This run uses the ASAP7 PDK with modified .lib files. The gates' delay, capacitance and power values were changed, so the results differ from those of the original ASAP7. The other PDK files (.lef, .gds, wire RC) are unchanged.

==> src/rtl/alu_seq.sv <==
// Sequenced ALU: single-cycle arithmetic/logic ops plus a WIDTH-step shift-add multiplier,
// with a one-entry valid/ready result register.
//
// state    | meaning
// IDLE     | accepts a command whenever the result slot is empty or being drained
// MUL_BUSY | one shift-add step per cycle; result is written on the last step
module alu_seq #(
  parameter int WIDTH = 32
) (
  input  logic             clk,
  input  logic             reset_n,
  input  logic [WIDTH-1:0] a,
  input  logic [WIDTH-1:0] b,
  input  logic [3:0]       cmd,
  input  logic             in_valid,
  output logic             in_ready,
  output logic [WIDTH-1:0] res,
  output logic             cout,
  output logic             ofl,
  output logic             zero,
  output logic             out_valid,
  input  logic             out_ready
);

  localparam int CW = $clog2(WIDTH + 1);
  localparam logic [CW-1:0] CNT_LOAD = CW'(WIDTH);
  localparam logic [CW-1:0] CNT_ONE  = CW'(1);

  localparam logic [3:0] CMD_ADD  = 4'd0;
  localparam logic [3:0] CMD_SUB  = 4'd1;
  localparam logic [3:0] CMD_XOR  = 4'd2;
  localparam logic [3:0] CMD_SLT  = 4'd3;
  localparam logic [3:0] CMD_AND  = 4'd4;
  localparam logic [3:0] CMD_NAND = 4'd5;
  localparam logic [3:0] CMD_NOR  = 4'd6;
  localparam logic [3:0] CMD_OR   = 4'd7;
  localparam logic [3:0] CMD_MUL  = 4'd8;

  typedef enum logic {IDLE, MUL_BUSY} state_t;

  state_t           state, state_nxt;
  logic             run_q;
  logic [CW-1:0]    cnt;
  logic [WIDTH-1:0] mcand, acc_hi, acc_lo;
  logic             accept, consume, mul_last;
  logic [WIDTH:0]   add_s, sub_s, step_s;
  logic             add_ofl, sub_ofl;
  logic [WIDTH-1:0] alu_res;
  logic             alu_cout, alu_ofl;
  logic [WIDTH-1:0] mul_hi_nxt, mul_lo_nxt;

  // run_q keeps in_ready low until the first edge after reset release
  assign in_ready = run_q && (state == IDLE) && (!out_valid || out_ready);
  assign accept   = in_valid && in_ready;
  assign consume  = out_valid && out_ready;
  assign mul_last = (state == MUL_BUSY) && (cnt == CNT_ONE);

  always_ff @(posedge clk or negedge reset_n) begin
    if (!reset_n) state <= IDLE;
    else          state <= state_nxt;
  end

  always_comb begin
    state_nxt = state;
    case (state)
      IDLE:     if (accept && (cmd == CMD_MUL)) state_nxt = MUL_BUSY;
      MUL_BUSY: if (mul_last) state_nxt = IDLE;
    endcase
  end

  assign add_s   = {1'b0, a} + {1'b0, b};
  assign sub_s   = {1'b0, a} + {1'b0, ~b} + {{WIDTH{1'b0}}, 1'b1};
  assign add_ofl = (a[WIDTH-1] == b[WIDTH-1]) && (add_s[WIDTH-1] != a[WIDTH-1]);
  assign sub_ofl = (a[WIDTH-1] != b[WIDTH-1]) && (sub_s[WIDTH-1] != a[WIDTH-1]);

  always_comb begin
    alu_res  = '0;
    alu_cout = 1'b0;
    alu_ofl  = 1'b0;
    case (cmd)
      CMD_ADD: begin
        alu_res  = add_s[WIDTH-1:0];
        alu_cout = add_s[WIDTH];
        alu_ofl  = add_ofl;
      end
      CMD_SUB: begin
        alu_res  = sub_s[WIDTH-1:0];
        alu_cout = sub_s[WIDTH];
        alu_ofl  = sub_ofl;
      end
      CMD_XOR:  alu_res = a ^ b;
      CMD_SLT:  alu_res = {{(WIDTH-1){1'b0}}, sub_s[WIDTH-1] ^ sub_ofl};
      CMD_AND:  alu_res = a & b;
      CMD_NAND: alu_res = ~(a & b);
      CMD_NOR:  alu_res = ~(a | b);
      CMD_OR:   alu_res = a | b;
      default:  alu_res = '0;
    endcase
  end

  // {acc_hi, acc_lo} is the running product; acc_lo starts as b and shifts out one bit per step
  assign step_s     = {1'b0, acc_hi} + (acc_lo[0] ? {1'b0, mcand} : '0);
  assign mul_hi_nxt = step_s[WIDTH:1];
  assign mul_lo_nxt = {step_s[0], acc_lo[WIDTH-1:1]};

  always_ff @(posedge clk or negedge reset_n) begin
    if (!reset_n) begin
      run_q     <= 1'b0;
      cnt       <= '0;
      mcand     <= '0;
      acc_hi    <= '0;
      acc_lo    <= '0;
      res       <= '0;
      cout      <= 1'b0;
      ofl       <= 1'b0;
      zero      <= 1'b0;
      out_valid <= 1'b0;
    end else begin
      run_q <= 1'b1;
      if (accept && (cmd == CMD_MUL)) begin
        mcand     <= a;
        acc_hi    <= '0;
        acc_lo    <= b;
        cnt       <= CNT_LOAD;
        out_valid <= 1'b0;
      end else if (accept) begin
        res       <= alu_res;
        cout      <= alu_cout;
        ofl       <= alu_ofl;
        zero      <= (alu_res == '0);
        out_valid <= 1'b1;
      end else if (state == MUL_BUSY) begin
        acc_hi <= mul_hi_nxt;
        acc_lo <= mul_lo_nxt;
        cnt    <= cnt - CNT_ONE;
        if (mul_last) begin
          res       <= mul_lo_nxt;
          cout      <= 1'b0;
          ofl       <= |mul_hi_nxt;
          zero      <= (mul_lo_nxt == '0);
          out_valid <= 1'b1;
        end
      end else if (consume) begin
        out_valid <= 1'b0;
      end
    end
  end

endmodule
==> config.mk <==
export PLATFORM = asap7
export DESIGN_NAME = alu_seq
export DESIGN_NICKNAME = d
export VERILOG_FILES = /design/src/rtl/alu_seq.sv
export SDC_FILE = /design/constraint.sdc
export NUM_CORES = 1
export LEC_CHECK = 0
export BC_NLDM_LIB_FILES = /design/modified/asap7sc7p5t_AO_RVT_FF_nldm_211120.lib /design/modified/asap7sc7p5t_INVBUF_RVT_FF_nldm_220122.lib /design/modified/asap7sc7p5t_OA_RVT_FF_nldm_211120.lib /design/modified/asap7sc7p5t_SIMPLE_RVT_FF_nldm_211120.lib /design/modified/asap7sc7p5t_SEQ_RVT_FF_nldm_220123.lib
export BUFFER_PORTS_ARGS = -buffer_cell BUFx2_ASAP7_75t_R
export CAP_MARGIN = 30
export CORE_MARGIN = 1
export CORE_UTILIZATION = 55
export CORNER = BC
export DETAILED_ROUTE_END_ITERATION = 10
export PLACE_DENSITY = 0.75
export SLEW_MARGIN = 10
export SYNTH_ARGS = -nofsm -noshare
export SYNTH_HDL_FRONTEND = slang
export SYNTH_SLANG_ARGS = --single-unit
==> constraint.sdc <==
# times in ps, capacitances in fF
create_clock -name clk -period 1630 [get_ports clk]
set_clock_uncertainty 20 [all_clocks]
set_input_delay 244.5 -clock clk [delete_from_list [all_inputs] [get_ports clk]]
set_output_delay 244.5 -clock clk [all_outputs]
set_load 2 [all_outputs]
==> asap7_excerpts/config.mk <==
# Excerpt of asap7/config.mk
# The design's config.mk overrides what is set with ?=.
export DONT_USE_CELLS          = *x1p*_ASAP7* *xp*_ASAP7*
export DONT_USE_CELLS          += SDF* ICG*
export IO_PLACER_H             ?= M4
export IO_PLACER_V             ?= M5
export MIN_ROUTING_LAYER       ?= M2
export MIN_CLK_ROUTING_LAYER   ?= M4
export MAX_ROUTING_LAYER       ?= M7
==> asap7_excerpts/tech.lef <==
# Excerpt of asap7/lef/asap7_tech_1x_201209.lef
LAYER M1
  TYPE ROUTING ;
  DIRECTION VERTICAL ;
  PITCH 0.036 ;
  WIDTH 0.018 ;
END M1
LAYER M2
  TYPE ROUTING ;
  DIRECTION HORIZONTAL ;
  WIDTH 0.018 ;
  PITCH 0.045 0.036 ;
END M2
LAYER M3
  TYPE ROUTING ;
  DIRECTION VERTICAL ;
  PITCH 0.036 ;
  WIDTH 0.018 ;
END M3
LAYER M4
  TYPE ROUTING ;
  DIRECTION HORIZONTAL ;
  PITCH 0.048 ;
  WIDTH 0.024 ;
END M4
LAYER M5
  TYPE ROUTING ;
  DIRECTION VERTICAL ;
  PITCH 0.048 ;
  WIDTH 0.024 ;
END M5
LAYER M6
  TYPE ROUTING ;
  DIRECTION HORIZONTAL ;
  PITCH 0.064 ;
  WIDTH 0.032 ;
END M6
LAYER M7
  TYPE ROUTING ;
  DIRECTION VERTICAL ;
  PITCH 0.064 ;
  WIDTH 0.032 ;
  TYPE ROUTING ;
  DIRECTION VERTICAL ;
END M7
# Excerpt of asap7/lef/asap7sc7p5t_28_R_1x_220121a.lef
SITE asap7sc7p5t
  CLASS CORE ;
  SIZE 0.054 BY 0.270 ;
END asap7sc7p5t
==> asap7_excerpts/setRC.tcl <==
# Excerpt of asap7/setRC.tcl
# kohm/um and fF/um, for estimates until the routed wires are extracted.
set_layer_rc -layer M2 -resistance 4.62311E-02 -capacitance 1.84542E-01
set_layer_rc -layer M3 -resistance 3.63251E-02 -capacitance 1.53955E-01
set_layer_rc -layer M4 -resistance 2.03083E-02 -capacitance 1.89434E-01
set_layer_rc -layer M5 -resistance 1.93005E-02 -capacitance 1.71593E-01
set_layer_rc -layer M6 -resistance 1.18619E-02 -capacitance 1.76146E-01
set_layer_rc -layer M7 -resistance 1.25311E-02 -capacitance 1.47030E-01
set_wire_rc -signal -resistance 3.23151E-02 -capacitance 1.73323E-01
set_wire_rc -clock -resistance 5.13971E-02 -capacitance 1.44549E-01
==> asap7_excerpts/modified/cells.lib <==
/* Modified .lib (not the original ASAP7 values) */
/* Excerpt of the modified library that the flow read. Cells: for some kinds of gate, the type with
   the most total area after synthesis (run 1). It also covers part of the worst setup path after
   layout (run 1). Some of that path's arcs have their delay table, with only the index points near
   the path's slews and loads. Where several tables fit an arc's edges, the slowest sets its delay;
   tables that set no delay on this path are left out. The other tables are samples, cut to their
   first index points. Units and nominal conditions, the same in each file, are given once. Other
   cells, attributes and tables are omitted. */
/* /design/modified/asap7sc7p5t_AO_RVT_FF_nldm_211120.lib (modified) */
library (asap7sc7p5t_AO_RVT_FF_nldm_211120) {
  delay_model : table_lookup;
  capacitive_load_unit (1,ff);
  leakage_power_unit : "1pW";
  time_unit : "1ps";
  voltage_unit : "1V";
  input_threshold_pct_fall : 50;
  input_threshold_pct_rise : 50;
  nom_voltage : 0.77;
  output_threshold_pct_fall : 50;
  output_threshold_pct_rise : 50;
  slew_lower_threshold_pct_fall : 10;
  slew_lower_threshold_pct_rise : 10;
  slew_upper_threshold_pct_fall : 90;
  slew_upper_threshold_pct_rise : 90;
  lu_table_template (delay_template_7x7_x1) {
    variable_1 : input_net_transition;
    variable_2 : total_output_net_capacitance;
  }
  power_lut_template (power_template_7x7_x1) {
    variable_1 : input_transition_time;
    variable_2 : total_output_net_capacitance;
  }
  cell (AO21x1_ASAP7_75t_R) {
    area : 0.08748;
    leakage_power () {
      value : 80.3748;
    }
    pin (Y) {
      direction : output;
      function : "(A1 * A2) + (B)";
      internal_power () {
        related_pin : "B";
        when : "(!A1 * !A2)";
        rise_power (power_template_7x7_x1) {
          index_1 ("5, 10, 20");
          index_2 ("0.72, 1.44");
          values ( \
            "0.0822116, 0.0860792", \
            "0.0782641, 0.0814466", \
            "0.0759528, 0.0788377" \
          );
        }
      }
    }
    pin (A1) {
      direction : input;
      capacitance : 0.849411;
    }
    pin (A2) {
      direction : input;
      capacitance : 0.868817;
    }
    pin (B) {
      direction : input;
      capacitance : 0.869214;
    }
  }
  cell (AO221x1_ASAP7_75t_R) {
    area : 0.1458;
    pin (Y) {
      direction : output;
      function : "(A1 * A2) + (B1 * B2) + (C)";
      timing () {
        related_pin : "A2";
        timing_sense : positive_unate;
        timing_type : combinational;
        when : "(A1 * B1 * !B2 * !C)";
        cell_fall (delay_template_7x7_x1) {
          index_1 ("160, 320");
          index_2 ("0.72, 1.44, 2.88, 5.76");
          values ( \
            "63.9752, 69.0165, 77.036, 90.4323", \
            "79.6071, 85.2267, 94.1158, 108.225" \
          );
        }
      }
    }
    pin (A1) {
      direction : input;
      capacitance : 0.718425;
    }
    pin (A2) {
      direction : input;
      capacitance : 0.67159;
    }
    pin (B1) {
      direction : input;
      capacitance : 0.781496;
    }
    pin (B2) {
      direction : input;
      capacitance : 0.736493;
    }
    pin (C) {
      direction : input;
      capacitance : 0.732144;
    }
  }
  cell (AOI221x1_ASAP7_75t_R) {
    area : 0.20412;
    pin (Y) {
      direction : output;
      function : "(!A1 * !B1 * !C) + (!A1 * !B2 * !C) + (!A2 * !B1 * !C) + (!A2 * !B2 * !C)";
      timing () {
        related_pin : "C";
        timing_sense : negative_unate;
        timing_type : combinational;
        when : "(A1 * !A2 * B1 * !B2)";
        cell_rise (delay_template_7x7_x1) {
          index_1 ("20, 40, 80");
          index_2 ("1.44, 2.88");
          values ( \
            "27.7593, 37.255", \
            "35.0961, 46.8709", \
            "44.355, 59.5268" \
          );
        }
      }
    }
    pin (A1) {
      direction : input;
      capacitance : 1.33666;
    }
    pin (A2) {
      direction : input;
      capacitance : 1.2737;
    }
    pin (B1) {
      direction : input;
      capacitance : 1.33994;
    }
    pin (B2) {
      direction : input;
      capacitance : 1.28396;
    }
    pin (C) {
      direction : input;
      capacitance : 1.30608;
    }
  }
}
/* /design/modified/asap7sc7p5t_INVBUF_RVT_FF_nldm_220122.lib (modified) */
library (asap7sc7p5t_INVBUF_RVT_FF_nldm_211120) {
  lu_table_template (delay_template_7x7_x1) {
    variable_1 : input_net_transition;
    variable_2 : total_output_net_capacitance;
  }
  cell (BUFx2_ASAP7_75t_R) {
    area : 0.0729;
    leakage_power () {
      value : 83.4995;
    }
    pin (Y) {
      direction : output;
      function : "A";
    }
    pin (A) {
      direction : input;
      capacitance : 0.82517;
    }
  }
  cell (BUFx3_ASAP7_75t_R) {
    area : 0.08748;
    pin (Y) {
      direction : output;
      function : "A";
      timing () {
        related_pin : "A";
        timing_sense : positive_unate;
        timing_type : combinational;
        cell_rise (delay_template_7x7_x1) {
          index_1 ("80, 160");
          index_2 ("23.04, 46.08");
          values ( \
            "82.8611, 120.844", \
            "94.2172, 132.36" \
          );
        }
      }
    }
    pin (A) {
      direction : input;
      capacitance : 0.991724;
    }
  }
  cell (INVx1_ASAP7_75t_R) {
    area : 0.04374;
    leakage_power () {
      value : 33.5947;
    }
    pin (Y) {
      direction : output;
      function : "!A";
      timing () {
        related_pin : "A";
        timing_sense : negative_unate;
        timing_type : combinational;
        cell_fall (delay_template_7x7_x1) {
          index_1 ("80, 160");
          index_2 ("2.88, 5.76, 11.52");
          values ( \
            "35.7913, 53.0841, 79.0221", \
            "45.6877, 68.3071, 103.463" \
          );
        }
      }
    }
    pin (A) {
      direction : input;
      capacitance : 0.786273;
    }
  }
}
/* /design/modified/asap7sc7p5t_OA_RVT_FF_nldm_211120.lib (modified) */
library (asap7sc7p5t_OA_RVT_FF_nldm_211120) {
  lu_table_template (delay_template_7x7_x1) {
    variable_1 : input_net_transition;
    variable_2 : total_output_net_capacitance;
  }
  cell (OA21x2_ASAP7_75t_R) {
    area : 0.10206;
    leakage_power () {
      value : 114.841;
    }
    pin (Y) {
      direction : output;
      function : "(A1 * B) + (A2 * B)";
    }
    pin (A1) {
      direction : input;
      capacitance : 0.884251;
    }
    pin (A2) {
      direction : input;
      capacitance : 0.927341;
    }
    pin (B) {
      direction : input;
      capacitance : 0.909939;
    }
  }
  cell (OA22x2_ASAP7_75t_R) {
    area : 0.1458;
    pin (Y) {
      direction : output;
      function : "(A1 * B1) + (A1 * B2) + (A2 * B1) + (A2 * B2)";
      timing () {
        related_pin : "B1";
        timing_sense : positive_unate;
        timing_type : combinational;
        when : "(A1 * !A2 * !B2)";
        cell_rise (delay_template_7x7_x1) {
          index_1 ("20, 40, 80");
          index_2 ("1.44, 2.88, 5.76");
          values ( \
            "19.6324, 22.147, 26.4637", \
            "22.626, 25.2077, 29.6368", \
            "26.9323, 29.5865, 34.0414" \
          );
        }
      }
    }
    pin (A1) {
      direction : input;
      capacitance : 0.873464;
    }
    pin (A2) {
      direction : input;
      capacitance : 0.928915;
    }
    pin (B1) {
      direction : input;
      capacitance : 0.80538;
    }
    pin (B2) {
      direction : input;
      capacitance : 0.884035;
    }
  }
}
/* /design/modified/asap7sc7p5t_SIMPLE_RVT_FF_nldm_211120.lib (modified) */
library (asap7sc7p5t_SIMPLE_RVT_FF_nldm_250407) {
  lu_table_template (delay_template_7x7) {
    variable_1 : input_net_transition;
    variable_2 : total_output_net_capacitance;
  }
  power_lut_template (power_template_7x7) {
    variable_1 : input_transition_time;
    variable_2 : total_output_net_capacitance;
  }
  cell (AND2x2_ASAP7_75t_R) {
    area : 0.08748;
    cell_leakage_power : 101.442;
    leakage_power () {
      value : 101.442;
    }
    pin (Y) {
      direction : output;
      function : "(A * B)";
      timing () {
        related_pin : "B";
        timing_sense : positive_unate;
        timing_type : combinational;
        cell_rise (delay_template_7x7) {
          index_1 ("20, 40, 80");
          index_2 ("1.44, 2.88");
          values ( \
            "30.9988, 35.1475", \
            "36.852, 41.0845", \
            "44.4664, 48.7764" \
          );
        }
      }
    }
    pin (A) {
      direction : input;
      capacitance : 0.588148;
    }
    pin (B) {
      direction : input;
      capacitance : 0.600091;
    }
  }
  cell (MAJx2_ASAP7_75t_R) {
    area : 0.13122;
    cell_leakage_power : 113.849;
    leakage_power () {
      value : 113.849;
    }
    pin (Y) {
      direction : output;
      function : "(A * B) + (A * C) + (B * C)";
      timing () {
        related_pin : "A";
        timing_sense : positive_unate;
        timing_type : combinational;
        cell_rise (delay_template_7x7) {
          index_1 ("5, 10, 20");
          index_2 ("1.44, 2.88, 5.76");
          values ( \
            "28.1329, 32.4855, 39.9314", \
            "30.578, 34.9238, 42.3516", \
            "35.4147, 39.7476, 47.1581" \
          );
        }
      }
    }
    pin (A) {
      direction : input;
      capacitance : 0.653488;
    }
    pin (B) {
      direction : input;
      capacitance : 1.23819;
    }
    pin (C) {
      direction : input;
      capacitance : 1.06629;
    }
  }
  cell (NAND2x1_ASAP7_75t_R) {
    area : 0.08748;
    cell_leakage_power : 86.1669;
    leakage_power () {
      value : 86.1669;
    }
    pin (Y) {
      direction : output;
      function : "(!A) + (!B)";
      timing () {
        related_pin : "A";
        timing_sense : negative_unate;
        timing_type : combinational;
        cell_rise (delay_template_7x7) {
          index_1 ("5, 10, 20");
          index_2 ("0.72, 1.44, 2.88");
          values ( \
            "8.68553, 10.9281, 15.2872", \
            "10.5213, 12.7772, 17.166", \
            "13.7696, 16.4538, 21.0157" \
          );
        }
      }
    }
    pin (A) {
      direction : input;
      capacitance : 1.20846;
    }
    pin (B) {
      direction : input;
      capacitance : 1.21022;
    }
  }
  cell (NOR2x1_ASAP7_75t_R) {
    area : 0.08748;
    cell_leakage_power : 76.6077;
    leakage_power () {
      value : 76.6077;
    }
    pin (Y) {
      direction : output;
      function : "(!A * !B)";
      timing () {
        related_pin : "A";
        timing_sense : negative_unate;
        timing_type : combinational;
        cell_rise (delay_template_7x7) {
          index_1 ("5, 10, 20");
          index_2 ("0.72, 1.44, 2.88");
          values ( \
            "8.71783, 11.145, 15.8923", \
            "10.2837, 12.7884, 17.5594", \
            "12.3011, 15.2874, 20.5887" \
          );
        }
      }
    }
    pin (A) {
      direction : input;
      capacitance : 1.37269;
    }
    pin (B) {
      direction : input;
      capacitance : 1.39128;
    }
  }
  cell (OR3x1_ASAP7_75t_R) {
    area : 0.08748;
    cell_leakage_power : 105.57;
    leakage_power () {
      value : 105.57;
    }
    pin (Y) {
      direction : output;
      function : "(A) + (B) + (C)";
      timing () {
        related_pin : "A";
        timing_sense : positive_unate;
        timing_type : combinational;
        cell_rise (delay_template_7x7) {
          index_1 ("5, 10, 20");
          index_2 ("0.72, 1.44, 2.88");
          values ( \
            "14.6787, 17.7372, 23.4697", \
            "16.7465, 19.8088, 25.5524", \
            "19.571, 22.6774, 28.4996" \
          );
        }
      }
    }
    pin (A) {
      direction : input;
      capacitance : 0.823656;
    }
    pin (B) {
      direction : input;
      capacitance : 0.772616;
    }
    pin (C) {
      direction : input;
      capacitance : 0.814298;
    }
  }
  cell (TIEHIx1_ASAP7_75t_R) {
    area : 0.04374;
    cell_leakage_power : 0.709174;
    leakage_power () {
      value : 0.709174;
    }
    pin (H) {
      direction : output;
      function : "1";
    }
  }
  cell (XNOR2x2_ASAP7_75t_R) {
    area : 0.16038;
    cell_leakage_power : 165.171;
    leakage_power () {
      value : 165.171;
    }
    pin (Y) {
      direction : output;
      function : "(A * B) + (!A * !B)";
      timing () {
        related_pin : "A";
        timing_sense : non_unate;
        timing_type : combinational;
        cell_rise (delay_template_7x7) {
          index_1 ("5, 10, 20");
          index_2 ("1.44, 2.88, 5.76");
          values ( \
            "34.2132, 37.9545, 44.6713", \
            "36.1197, 39.8698, 46.5798", \
            "39.4563, 43.2016, 49.929" \
          );
        }
      }
      internal_power () {
        related_pin : "B";
        rise_power (power_template_7x7) {
          index_1 ("5, 10, 20");
          index_2 ("1.44, 2.88, 5.76");
          values ( \
            "1.2172, 1.23641, 1.25271", \
            "1.20557, 1.22363, 1.24093", \
            "1.19852, 1.21694, 1.2344" \
          );
        }
      }
    }
    pin (A) {
      direction : input;
      capacitance : 1.40691;
    }
    pin (B) {
      direction : input;
      capacitance : 1.31864;
    }
  }
}
/* /design/modified/asap7sc7p5t_SEQ_RVT_FF_nldm_220123.lib (modified) */
library (asap7sc7p5t_SEQ_RVT_FF_nldm_220123) {
  lu_table_template (delay_template_7x7) {
    variable_1 : input_net_transition;
    variable_2 : total_output_net_capacitance;
  }
  power_lut_template (passive_power_template_7x1) {
    variable_1 : input_transition_time;
  }
  cell (DFFASRHQNx1_ASAP7_75t_R) {
    area : 0.37908;
    leakage_power () {
      value : 259.313;
    }
    pin (QN) {
      direction : output;
      function : "IQN";
      timing () {
        related_pin : "CLK";
        timing_sense : non_unate;
        timing_type : rising_edge;
        cell_rise (delay_template_7x7) {
          index_1 ("5, 10, 20");
          index_2 ("0.72, 1.44");
          values ( \
            "58.7408, 64.3565", \
            "61.1498, 66.7816", \
            "65.4552, 71.0876" \
          );
        }
      }
    }
    pin (CLK) {
      direction : input;
      capacitance : 0.72957;
      internal_power () {
        when : "(!D * !RESETN * !SETN * !QN)";
        rise_power (passive_power_template_7x1) {
          index_1 ("5, 10, 20");
          values ( \
            "0.237495, 0.234059, 0.23073" \
          );
        }
      }
    }
    pin (D) {
      direction : input;
      capacitance : 0.903972;
    }
    pin (RESETN) {
      direction : input;
      capacitance : 1.16422;
    }
    pin (SETN) {
      direction : input;
      capacitance : 1.68847;
    }
    ff (IQN,IQNN) {
      clear : "!SETN";
      clocked_on : "CLK";
      next_state : "!D";
      preset : "!RESETN";
    }
  }
}
The following results are with the modified .lib, not the original.
The excerpt's cells in the synthesized netlist (run 1)
Cells by type
  DFFASRHQNx1: count 140, total area 53.071 um^2
  XNOR2x2: count 189, total area 30.312 um^2
  AO21x1: count 181, total area 15.834 um^2
  AND2x2: count 150, total area 13.122 um^2
  OA21x2: count 96, total area 9.798 um^2
  NOR2x1: count 111, total area 9.710 um^2
  BUFx2: count 125, total area 9.112 um^2
  MAJx2: count 68, total area 8.923 um^2
  INVx1: count 194, total area 8.486 um^2
  AO221x1: count 49, total area 7.144 um^2
  OR3x1: count 73, total area 6.386 um^2
  NAND2x1: count 42, total area 3.674 um^2
  BUFx3: count 26, total area 2.274 um^2
  AOI221x1: count 9, total area 1.837 um^2
  OA22x2: count 10, total area 1.458 um^2
  TIEHIx1: count 1, total area 0.044 um^2
  other types (36): count 564, total area 70.567 um^2
  all cells: count 2028, total area 251.753 um^2

Slew, load and delay along the final worst setup path (run 1)
Extracted parasitics: loads include the wires, and delays are computed at the effective capacitance, not at the whole load.
Launch
  path kind: input-to-reg
  input arrival: 244.5 ps
Arcs
  BUFx2: arc A to Y, edges rise to rise, input wire delay 0.1 ps, input slew 0.2 ps, load 23.72 fF, arc delay 73.6 ps
  BUFx3: arc A to Y, edges rise to rise, input wire delay 8.6 ps, input slew 147.8 ps, load 25.41 fF, arc delay 94.2 ps
  INVx1: arc A to Y, edges rise to fall, input wire delay 6.1 ps, input slew 109.4 ps, load 6.57 fF, arc delay 62.7 ps
  AND3x1: arc B to Y, edges fall to fall, input wire delay 0.2 ps, input slew 83.9 ps, load 24.51 fF, arc delay 131.7 ps
  AO221x1: arc A2 to Y, edges fall to fall, input wire delay 1.0 ps, input slew 217.8 ps, load 1.54 fF, arc delay 75.4 ps
  AOI221x1: arc C to Y, edges fall to rise, input wire delay 0.2 ps, input slew 27.7 ps, load 2.59 fF, arc delay 38.8 ps
  AND2x2: arc B to Y, edges rise to rise, input wire delay 0.2 ps, input slew 68.8 ps, load 0.73 fF, arc delay 40.2 ps
  AND5x1: arc E to Y, edges rise to rise, input wire delay 0.1 ps, input slew 13.3 ps, load 0.93 fF, arc delay 51.3 ps
  AND5x1: arc E to Y, edges rise to rise, input wire delay 0.1 ps, input slew 22.0 ps, load 0.73 fF, arc delay 51.7 ps
  AND5x1: arc E to Y, edges rise to rise, input wire delay 0.1 ps, input slew 22.6 ps, load 0.84 fF, arc delay 52.3 ps
  AND4x1: arc D to Y, edges rise to rise, input wire delay 0.1 ps, input slew 22.9 ps, load 0.76 fF, arc delay 39.1 ps
  AND4x1: arc B to Y, edges rise to rise, input wire delay 0.1 ps, input slew 17.9 ps, load 1.05 fF, arc delay 40.0 ps
  OA22x2: arc B1 to Y, edges rise to rise, input wire delay 0.1 ps, input slew 20.7 ps, load 0.94 fF, arc delay 18.8 ps
At the end point
  arrival: 1031.0 ps
  required time: 1714.9 ps
  slack: 683.9 ps

The following results are with the modified .lib, not the original.
==> results.txt, run 1 <==
Outcome: completed
1st-iter DRT viols: 661
Adder-cell area share of the yosys netlist: 0.0379
Die width: 23.4 um
Hold Buf Count CTS: 0
Root buffer selected by CTS: BUFx8
Postcts setup bufs: 0
Number of global-route vias before repair: 17600
Largest family of logic cells by synthesized area: compound AO/OA/AOI/OAI gates
Post-synthesis share of cell area spent on xor and xnor gates: 0.150
GR Overflow Total: 0
Count of cell types in the netlist: 52
Leak: 180 nW
Layout Utilization: 0.595
Gp weighted congestion: 0.631
DIE HEIGHT: 23.4 um
FILL cells: 2452
# IOs: 109
Number of synthesis warnings: 1
Clock-pin slew on the worst setup and hold paths: 25 ps
Min cycle time layout: 946 ps
Final setup fails: 0
RSZ-0062 raised after global routing: false
Async SR Flop Fraction: 1.00
Clock sinks: 140
R2R Setup Slk: 760 ps
Synthesized area: 252 um^2
Post-synth top flop: DFFASRHQNx1
Final WL: 6260 um
Register Area: 53.1 um^2
Drt drc: 0
Slew headroom: 0.161
Layout Nets: 2226
Vias per cell: 8.63
Final Cell Area: 267 um^2
Worst Setup Path Type: primary input to flop
Max-slew violation count: 0
FF+latch count, synth: 140
Multi-input logic area: 178 um^2
Critical path arrival: 1031 ps
Syn Area/Cell: 0.124 um^2
H-tree levels: 4
Hold Path Class: flop to flop
Worst Reg-to-Reg Cells: 14
Critical Path Source Type: primary input
Most common cell after layout, fill and taps aside: INVx1
Placed cell areas: 260 um^2
Area grow syn2layout: 6.19%
P_sw: 0.000520 W
Logic pwr share: 0.569
Hold path startpoint: res[25]
CTS tree: done
Initial cell density of the core: 0.560
TritonRoute pass-1 iters: 6
Simple-gate share of the synthesized area: 0.220
Sequential share of the synthesized area: 0.211
Sw Share: 0.502
Reg2reg start: acc_lo[0]
Hold Path End: res[25]
Worst hold path cell count: 1
All-layer global routing usage: 0.133
TritonCTS buffer count: 17
Clock Latency Late Sink: 138 ps
Largest net degree at the start of global routing: 80
Vias: 20000
Commonest non-fill, non-tap cells in the layout: INVx1 (192), XNOR2x2 (189), AO21x1 (180), AND2x2 (150), TIEHIx1 (141)
Wire length per cell: 2.70 um
Period utilization: 0.580
VDD IR-drop max: 0.00229 V
Pint: 0.000516 W
Worst reg2reg path endpoint: ofl
Cells after DPL: 2288
WP data required: 1715 ps
Cell count after synthesis: 2028
Share of layout cells above drive strength 1: 0.388
FP Rows: 78
Hold Vio Cnt, Final: 0
Fmax: 1.06 GHz
Non-filler cells, final: 2320
Max Root-Sink Buffers: 2
Setup WS post-layout: 684 ps
Setup WS pre-CTS: 562 ps
Setup TNS: 0 ps
Crit end category: flop
Power Density: 3880 nW/um^2
Crit-path max FO: 22
Post-CTS Resized: 0
Die area: 547 um^2
Clock share of power: 0.206
Reg power frac: 0.224
IO buf count: 108
Number of max-cap violations: 0
Hpwl dp: 4840 um
First-pass GRT wire length: 9490 um
Diode count: 0
Antenna-violating nets left: 0
Compound-Gate Fraction of Synth Area: 0.298
Core ar.: 449 um^2
Worst-Margin Slew: 269 ps
[through the flow]
step | total power [W] | hold WS [ps]
floorplan | 0.000747 | 40.0
global placement | 0.000812 | 42.2
detailed placement | 0.000819 | 42.1
CTS | 0.00103 | 42.3
global route | 0.00107 | 43.9
finish | 0.00104 | 42.7
[worst max-delay path by stage]
stage / to / slack [ps] / cells after the start / startpoint
2_1_floorplan: ofl / 703 / 18 / acc_lo[0]
3_3_place_gp: zero / 563 / 14 / cmd[1]
3_5_place_dp: zero / 562 / 14 / cmd[1]
4_1_cts: zero / 692 / 14 / cmd[1]
5_1_grt: zero / 676 / 14 / cmd[1]
6_report: zero / 684 / 13 / cmd[1]
[synthesized netlist by cell type (48+ instances only)]
library cell | n | area share
INVx1 | 194 | 0.034
XNOR2x2 | 189 | 0.12
AO21x1 | 181 | 0.063
AND2x2 | 150 | 0.052
DFFASRHQNx1 | 140 | 0.21
BUFx2 | 125 | 0.036
NOR2x1 | 111 | 0.039
OA21x2 | 96 | 0.039
OR3x1 | 73 | 0.025
AOI21x1 | 70 | 0.032
MAJx2 | 68 | 0.035
AND3x1 | 66 | 0.023
AO221x1 | 49 | 0.028
AO22x1 | 48 | 0.025
OR4x1 | 48 | 0.019
[flip-flops by register name, indices dropped and copies added, names as in the netlist]
register / flops
run_q: 1
ofl: 1
res: 32
state: 1
acc_hi: 32
out_valid: 1
cnt: 6
cout: 1
zero: 1
mcand: 32
acc_lo: 32
[critical path: stages]
cell	delay, ps
BUFx2	74
BUFx3	94
INVx1	63
AND3x1	132
AO221x1	75
AOI221x1	39
AND2x2	40
AND5x1	51
AND5x1	52
AND5x1	52
AND4x1	39
AND4x1	40
OA22x2	19
[metal layers]
layer,wire length (um),GRT usage
M2,2150,0.318
M3,3160,0.279
M4,785,0.0219
M5,156,0.0271
M6,1,0
M7,0,0
[cell type report]
type,instances,area share
Sequential cell,140,0.199
Tap cell,156,0.0170
Clock inverter,15,0.00916
Clock buffer,17,0.0199
Multi-Input combinational cell,1533,0.665
Inverter,195,0.0322
Timing Repair Buffer,123,0.0352
Tie cell,141,0.0231
[cell families (layout without fill, tap and decap cells)]
group                      count (synthesis)  count (layout)
AOI/OAI and AO/OA                        624             624
other                                      1             141
buffers and inverters                    354             350
adders and majority gates                 71              71
and+or+nand+nor                          603             603
xor gates and xnor gates                 235             235
DFF                                      140             140
[power groups by stage]
stage	Combinational (W)	Sequential (W)	Clock, W
final	0.000590	0.000233	0.000214
after global routing	0.000609	0.000237	0.000219
after CTS	0.000586	0.000232	0.000215
after detailed placement	0.000585	0.000234	0
after global placement	0.000579	0.000233	0
after floorplan	0.000553	0.000194	0
(Power assumes the default switching activity.)
==> run 2, diff against run 1 <==
Settings changed: ABC_AREA set to 1.
Clock period 1630 ps to 960 ps, I/O delays scaled along.
The following results are with the modified .lib, not the original.
==> run 2 against run 1 <==
  * Count of clock-buffer cells in the layout unchanged
  * Global-route usage increased by 0.69 points
  * Synthesized cell count increased by 14%
  * Design area increased by 2.5%
  * Worst hold slack got worse by 31 ps
  * Synthesized area decreased by 0.20%
  * Combinational power increased by 52%
  * Setup slack got worse by 440 ps
  * Die area decreased by 0.19%
  * Cell count increased by 17%
  * Register-to-register slack got worse by 520 ps
  * Via count increased by 3.4%
  * Critical endpoint is now cnt[1]
  * Largest cell class unchanged
==> results.txt, run 2 <==
Final WL: 6450 um (was 6260 um)
Hpwl dp: 5380 um (was 4840 um)
Worst Setup Path Type: flop to flop (was primary input to flop)
Most common cell after layout, fill and taps aside: NAND2x1 (was INVx1)
Hold Path Class: primary input to asynchronous set/reset pin (was flop to flop)
FF+latch count, synth: 140 (unchanged)
Overall Power: 0.00159 W (was 0.00104 W)
Commonest non-fill, non-tap cells in the layout: NAND2x1 (408), INVx1 (356), NOR2x1 (355), OA21x2 (254), OAI21x1 (200) (was INVx1 (192), XNOR2x2 (189), AO21x1 (180), AND2x2 (150), TIEHIx1 (141))
Top-count cell post-synth: NAND2x1 (was INVx1)
Number of global-route vias before repair: 18600 (was 17600)
DIE HEIGHT: 23.4 um (about the same)
1st-iter DRT viols: 480 (was 661)
Async SR Flop Fraction: 1.00 (unchanged)
# IOs: 109 (unchanged)
Synthesized area: 251 um^2 (was 252 um^2)
Reg power frac: 0.214 (was 0.224)
Outcome: completed (unchanged)
Post-synth top flop: DFFASRHQNx1 (unchanged)
Vias: 20700 (was 20000)
H-tree levels: 4 (unchanged)
Hold Vio Cnt, Final: 0 (unchanged)
Final setup fails: 0 (unchanged)
Pint: 0.000722 W (was 0.000516 W)
Worst Reg-to-Reg Cells: 7 (was 14)
Power Density: 5800 nW/um^2 (was 3880 nW/um^2)
Slowest-stage cell, CP: DFFASRHQNx1 (was AND3x1)
Max-slew violation count: 0 (unchanged)
Vias per cell: 7.63 (was 8.63)
Multi-input logic area: 175 um^2 (was 178 um^2)
Share of the synthesized area in the top cell type: 0.211 (about the same)
Number of synthesis warnings: 1 (unchanged)
Critical Path End: cnt[1] (was zero)
Antenna-violating nets left: 0 (unchanged)
Number of max-cap violations: 0 (unchanged)
P_sw: 0.000865 W (was 0.000520 W)
Drt drc: 0 (unchanged)
Diode count: 0 (unchanged)
FP Rows: 78 (unchanged)
R2R Setup Slk: 240 ps (was 760 ps)
Syn Area/Cell: 0.108 um^2 (was 0.124 um^2)
Reg2reg start: state (was acc_lo[0])
Core ar.: 449 um^2 (unchanged)
VDD IR-drop max: 0.00377 V (was 0.00229 V)
Worst reg2reg path endpoint: cnt[1] (was ofl)
RSZ-0062 raised after global routing: false (unchanged)
Area grow syn2layout: 9.03% (was 6.19%)
Cell-by-cell trace of the critical path: NAND2x1 -> NOR3x2 -> INVx3 -> NOR2x2 -> BUFx3 -> INVx1 -> AND2x2 (was BUFx2 -> BUFx3 -> INVx1 -> AND3x1 -> AO221x1 -> AOI221x1 -> AND2x2 -> AND5x1 -> AND5x1 -> AND5x1 -> AND4x1 -> AND4x1 -> OA22x2)
IO buf count: 108 (unchanged)
Die width: 23.4 um (about the same)
Clock sinks: 140 (unchanged)
Sw Share: 0.545 (was 0.502)
Top cells by count, synth: NAND2x1 (408), INVx1 (358), NOR2x1 (358) (was INVx1 (194), XNOR2x2 (189), AO21x1 (181))
Share of layout cells above drive strength 1: 0.237 (was 0.388)
Register Area: 53.1 um^2 (unchanged)
Critical path arrival: 813 ps (was 1031 ps)
All-layer global routing usage: 0.140 (was 0.133)
CP peak stage delay: 160 ps (was 132 ps)
WP data required: 1053 ps (was 1715 ps)
Clock Latency Late Sink: 138 ps (about the same)
Wire length per cell: 2.37 um (was 2.70 um)
Die area: 546 um^2 (was 547 um^2)
Fmax: 1.39 GHz
Clock-pin slew on the worst setup and hold paths: 25 ps (about the same)
Critical Path Source Type: flop (was primary input)
TritonCTS buffer count: 17 (unchanged)
Worst-Margin Slew: 263 ps (was 269 ps)
Setup TNS: 0 ps (unchanged)
Crit-path max FO: 39 (was 22)
Postcts setup bufs: 0 (unchanged)
Period utilization: 0.750
First-pass GRT wire length: 9830 um (was 9490 um)
Sequential share of the synthesized area: 0.211 (about the same)
Critical Path Source: state (was cmd[1])
Slew headroom: 0.178 (was 0.161)
Initial cell density of the core: 0.559 (was 0.560)
Layout Nets: 2621 (was 2226)
Synth top area cells: DFFASRHQNx1 (21%), NAND2x1 (14%), NOR2x1 (12%) (was DFFASRHQNx1 (21%), XNOR2x2 (12%), AO21x1 (6.3%))
Largest net degree at the start of global routing: 62 (was 80)
FILL cells: 2526 (was 2452)
Leak: 181 nW (was 180 nW)
Cell count after synthesis: 2322 (was 2028)
M3 WL: 3280 um (was 3160 um)
Count of cell types in the netlist: 46 (was 52)
Routed wl M4: 840 um (was 785 um)
Clock share of power: 0.221 (was 0.206)
Max Root-Sink Buffers: 2 (unchanged)
DRT M2 WL: 2160 um (was 2150 um)
Logic pwr share: 0.565 (was 0.569)
Cells after DPL: 2682 (was 2288)
Crit end category: flop (unchanged)
Min cycle time layout: 720 ps
CTS tree: done (unchanged)
Gp weighted congestion: 0.620 (was 0.631)
GR Overflow Total: 0 (unchanged)
Root buffer selected by CTS: BUFx8 (unchanged)
Leading area contributor after synthesis: DFFASRHQNx1 (unchanged)
TritonRoute pass-1 iters: 7 (was 6)
Non-filler cells, final: 2715 (was 2320)
[run 2: cell types whose count changed after synthesis, moves of 57 or more]
cell	delta
AND2x2	-129
AND3x1	-57
BUFx2	-81
INVx1	+164
MAJx2	-64
NAND2x1	+366
NOR2x1	+247
OA21x2	+158
OAI21x1	+165
OR3x1	-66
XNOR2x2	-182
[run 2: worst min-delay path by stage]
stage          endpoint  slack, ps  cells past startpoint
2_1_floorplan   res[20]         40                      1
3_3_place_gp    res[12]         42                      1
3_5_place_dp    res[15]         42                      1
4_1_cts         res[25]         22                      2
5_1_grt         res[25]         18                      2
6_report        res[25]         12                      2
[run 2: power groups by stage]
stage | combinational [W] | clock [W] | sequential [W]
CTS | 0.000892 | 0.000352 | 0.000339
floorplan | 0.000778 | 0 | 0.000324
finish | 0.000897 | 0.000351 | 0.000339
global placement | 0.000881 | 0 | 0.000341
detailed placement | 0.000889 | 0 | 0.000343
global route | 0.000929 | 0.000361 | 0.000345
[run 2: kinds of logic after synthesis]
logic type	Yosys count	share of synthesized area
xor+xnor	20	0.0129
other cells	1	0.000174
flops	140	0.211
compound gates	757	0.321
simple gates	936	0.356
fa+ha+maj	7	0.00453
buf+inv	461	0.0950
[run 2: critical path: cells and delay by family, from the launching register on]
| kind | cells | cell delay, ps |
|---|---|---|
| buffers and inverters | 3 | 291 |
| DFF | 1 | 160 |
| and+or+nand+nor | 4 | 194 |
[run 2: repair_timing]
item / CTS / global route
hold buffers: 1 / 0
endpoints found under the hold margin: 11 / 0
resized for setup: 0 / 0
[run 2: final cells by class]
class,count,area share
multi-input cells,1720,0.637
flip-flops and latches,140,0.194
tie cells,141,0.0225
clock buffers,17,0.0194
inverters,401,0.0667
repair buffers,125,0.0349
well taps,156,0.0166
clock inverters,15,0.00884
[run 2: routing by layer]
metal | GRT usage | part of all wire
M2 | 0.322 | 0.33
M3 | 0.297 | 0.51
M4 | 0.0308 | 0.13
M5 | 0.0282 | 0.025
M6 | 0 | 0.00093
M7 | 0 | 0
[run 2: per-stage QoR]
step / cell area (um^2) / setup slack, ps / util / hold slack (ps)
after floorplan: 257 / 353 / - / 40.0
after global placement: 266 / 256 / 0.592 / 41.9
after detailed placement: 266 / 252 / 0.592 / 42.2
after CTS: 274 / 257 / 0.610 / 21.5
after global routing: 274 / 222 / 0.610 / 18.0
final: 274 / 240 / 0.610 / 12.0
==> run 3, diff against run 2 <==
Settings changed: ABC_AREA 1 to 0.
Clock period 960 ps to 700 ps, I/O delays scaled along.
The following results are with the modified .lib, not the original.
==> run 3 against run 2 <==
  * Clock power is 38% higher
  * Design area is 2.8% higher
  * Critical endpoint is now ofl
  * First-iteration DRC count is 31% higher
  * The flow now finishes with violations (setup timing)
  * Register-to-register slack worse by 260 ps
  * Flip-flop and latch count stayed put
  * Wire length is 0.19% lower
  * Setup slack worse by 260 ps
  * Maximum frequency hardly changed
  * Die area is 0.19% higher
==> results.txt, run 3 (synthesized netlist as in run 1, its figures left out) <==
H-tree levels: 4 (unchanged)
TritonCTS buffer count: 17 (unchanged)
Postcts setup bufs: 0 (unchanged)
Drt drc: 0 (unchanged)
Layout Nets: 2380 (was 2621)
Failing checks: setup timing
Period utilization: 1.03 (was 0.750)
Setup WS post-layout: -20.5 ps (was 240 ps)
WP data required: 804 ps (was 1053 ps)
Max Root-Sink Buffers: 2 (unchanged)
CP peak stage delay: 93 ps (was 160 ps)
Most common cell after layout, fill and taps aside: INVx1 (was NAND2x1)
Placed cell areas: 274 um^2 (was 266 um^2)
Die area: 547 um^2 (was 546 um^2)
DIE HEIGHT: 23.4 um (about the same)
Gp weighted congestion: 0.613 (was 0.620)
Worst Reg-to-Reg Cells: 13 (was 7)
Crit end category: flop (unchanged)
Hold path startpoint: out_ready
Clock Latency Late Sink: 142 ps (was 138 ps)
Share of layout cells above drive strength 1: 0.429 (was 0.237)
Fmax: 1.39 GHz (about the same)
Final WL: 6430 um (was 6450 um)
Largest net degree at the start of global routing: 66 (was 62)
Vias: 20700 (about the same)
Root buffer selected by CTS: BUFx8 (unchanged)
Hold Path Class: primary input to flop (was primary input to asynchronous set/reset pin)
First-pass GRT wire length: 9840 um (was 9830 um)
Final setup fails: 1 (was 0)
Vias per cell: 8.37 (was 7.63)
Diode count: 0 (unchanged)
Number of global-route vias before repair: 18400 (was 18600)
FP Rows: 78 (unchanged)
VDD IR-drop max: 0.00626 V (was 0.00377 V)
Hpwl dp: 5130 um (was 5380 um)
Critical Path Source: acc_lo[0] (was state)
Min cycle time layout: 721 ps (was 720 ps)
IO buf count: 108 (unchanged)
Reg2reg start: acc_lo[0] (was state)
Worst-Margin Slew: 238 ps (was 263 ps)
Max-slew violation count: 0 (unchanged)
Area grow syn2layout: 11.9% (was 9.03%)
Antenna-violating nets left: 0 (unchanged)
Outcome: finished, violations left (was completed)
Number of max-cap violations: 0 (unchanged)
All-layer global routing usage: 0.138 (was 0.140)
Critical Path Source Type: flop (unchanged)
Slowest-stage cell, CP: DFFASRHQNx1 (unchanged)
FILL cells: 2370 (was 2526)
Cell-by-cell trace of the critical path: BUFx6f -> BUFx6f -> BUFx10 -> AO21x1 -> AND2x2 -> AO222x2 -> OA211x2 -> OA21x2 -> XNOR2x2 -> OR4x1 -> OR4x1 -> OR5x1 -> AO32x1 (was NAND2x1 -> NOR3x2 -> INVx3 -> NOR2x2 -> BUFx3 -> INVx1 -> AND2x2)
Layout Utilization: 0.627 (was 0.610)
1st-iter DRT viols: 631 (was 480)
Clock-pin slew on the worst setup and hold paths: 25 ps (about the same)
Wire length per cell: 2.60 um (was 2.37 um)
Leak: 194 nW (was 181 nW)
Clock sinks: 140 (unchanged)
Core ar.: 449 um^2 (unchanged)
Power Density: 8760 nW/um^2 (was 5800 nW/um^2)
RSZ-0062 raised after global routing: true (was false)
Worst hold path cell count: 4
Crit-path max FO: 33 (was 39)
Commonest non-fill, non-tap cells in the layout: INVx1 (193), XNOR2x2 (189), AO21x1 (179), AND2x2 (149), BUFx3 (143) (was NAND2x1 (408), INVx1 (356), NOR2x1 (355), OA21x2 (254), OAI21x1 (200))
Initial cell density of the core: 0.560 (was 0.559)
Critical path arrival: 825 ps (was 813 ps)
TritonRoute pass-1 iters: 6 (was 7)
Die width: 23.4 um (about the same)
# IOs: 109 (unchanged)
Final Cell Area: 282 um^2 (was 274 um^2)
Slew headroom: 0.255 (was 0.178)
Worst Setup Path Type: flop to flop (unchanged)
CTS tree: done (unchanged)
Hold Vio Cnt, Final: 0 (unchanged)
GR Overflow Total: 0 (unchanged)
run 3: path summary, 6_finish.rpt:
check / slack [ps] / to
hold reg to reg: 43 / res[29]
min in group asynchronous: 19 / run_q
hold / removal: 6 / out_valid
setup reg to reg: -21 / ofl
setup / recovery: -21 / ofl
max in group asynchronous: 569 / mcand[0]
run 3: cell type report:
class | count | area, um^2 | area share
multi-input combinational | 1533 | 178 | 0.631
sequential | 140 | 53.1 | 0.188
timing repair buffer | 277 | 24.1 | 0.0857
inverter | 195 | 8.62 | 0.0306
tie | 141 | 6.17 | 0.0219
clock buffer | 17 | 5.31 | 0.0188
tap | 156 | 4.55 | 0.0161
clock inverter | 15 | 2.01 | 0.00714
run 3: metrics by stage:
stage | TNS [ps] | setup slack [ps] | power (W) | hold WS [ps] | instances
4_1_cts | -11.1 | -11.1 | 0.00246 | 0.257 | 2474
5_1_grt | -31.4 | -31.4 | 0.00253 | 3.79 | 2474
3_5_place_dp | -40.1 | -25.7 | 0.00197 | 43.0 | 2438
2_1_floorplan | -187 | -127 | 0.00176 | 40.0 | 2168
3_3_place_gp | -34.4 | -25.4 | 0.00195 | 42.1 | 2438
6_report | -20.5 | -20.5 | 0.00247 | 5.89 | 2474
run 3: metal layers:
layer	wire, um	GRT usage	part of all wire	vias up
M1	-	-	-	7572
M2	2150	0.324	0.33	11300
M3	3220	0.289	0.50	1627
M4	933	0.0345	0.15	169
M5	128	0.0209	0.020	0
M6	0	0	0	0
M7	0	0	0	-
run 3: critical path, delay by kind of cell, from the launching register on:
family,cells,cell delay [ps]
AOI/OAI and AO/OA,5,196
xor gates and xnor gates,1,36
and+or+nand+nor,4,162
buffers and inverters,3,181
DFF,1,93
run 3: what timing repair did:
item	4_1_cts	5_1_grt
pin swaps	2	0
hold buffers	4	0
endpoints found under the hold margin	47	0
setup endpoints to repair	1	1
run 3: report_power, final:
group | total (W) | internal (W) | switching [W]
registers | 0.000528 | 0.000329 | 0.000199
logic | 0.00145 | 0.000653 | 0.000801
clock network | 0.000484 | 0.000268 | 0.000216
total | 0.00247 | 0.00125 | 0.00122
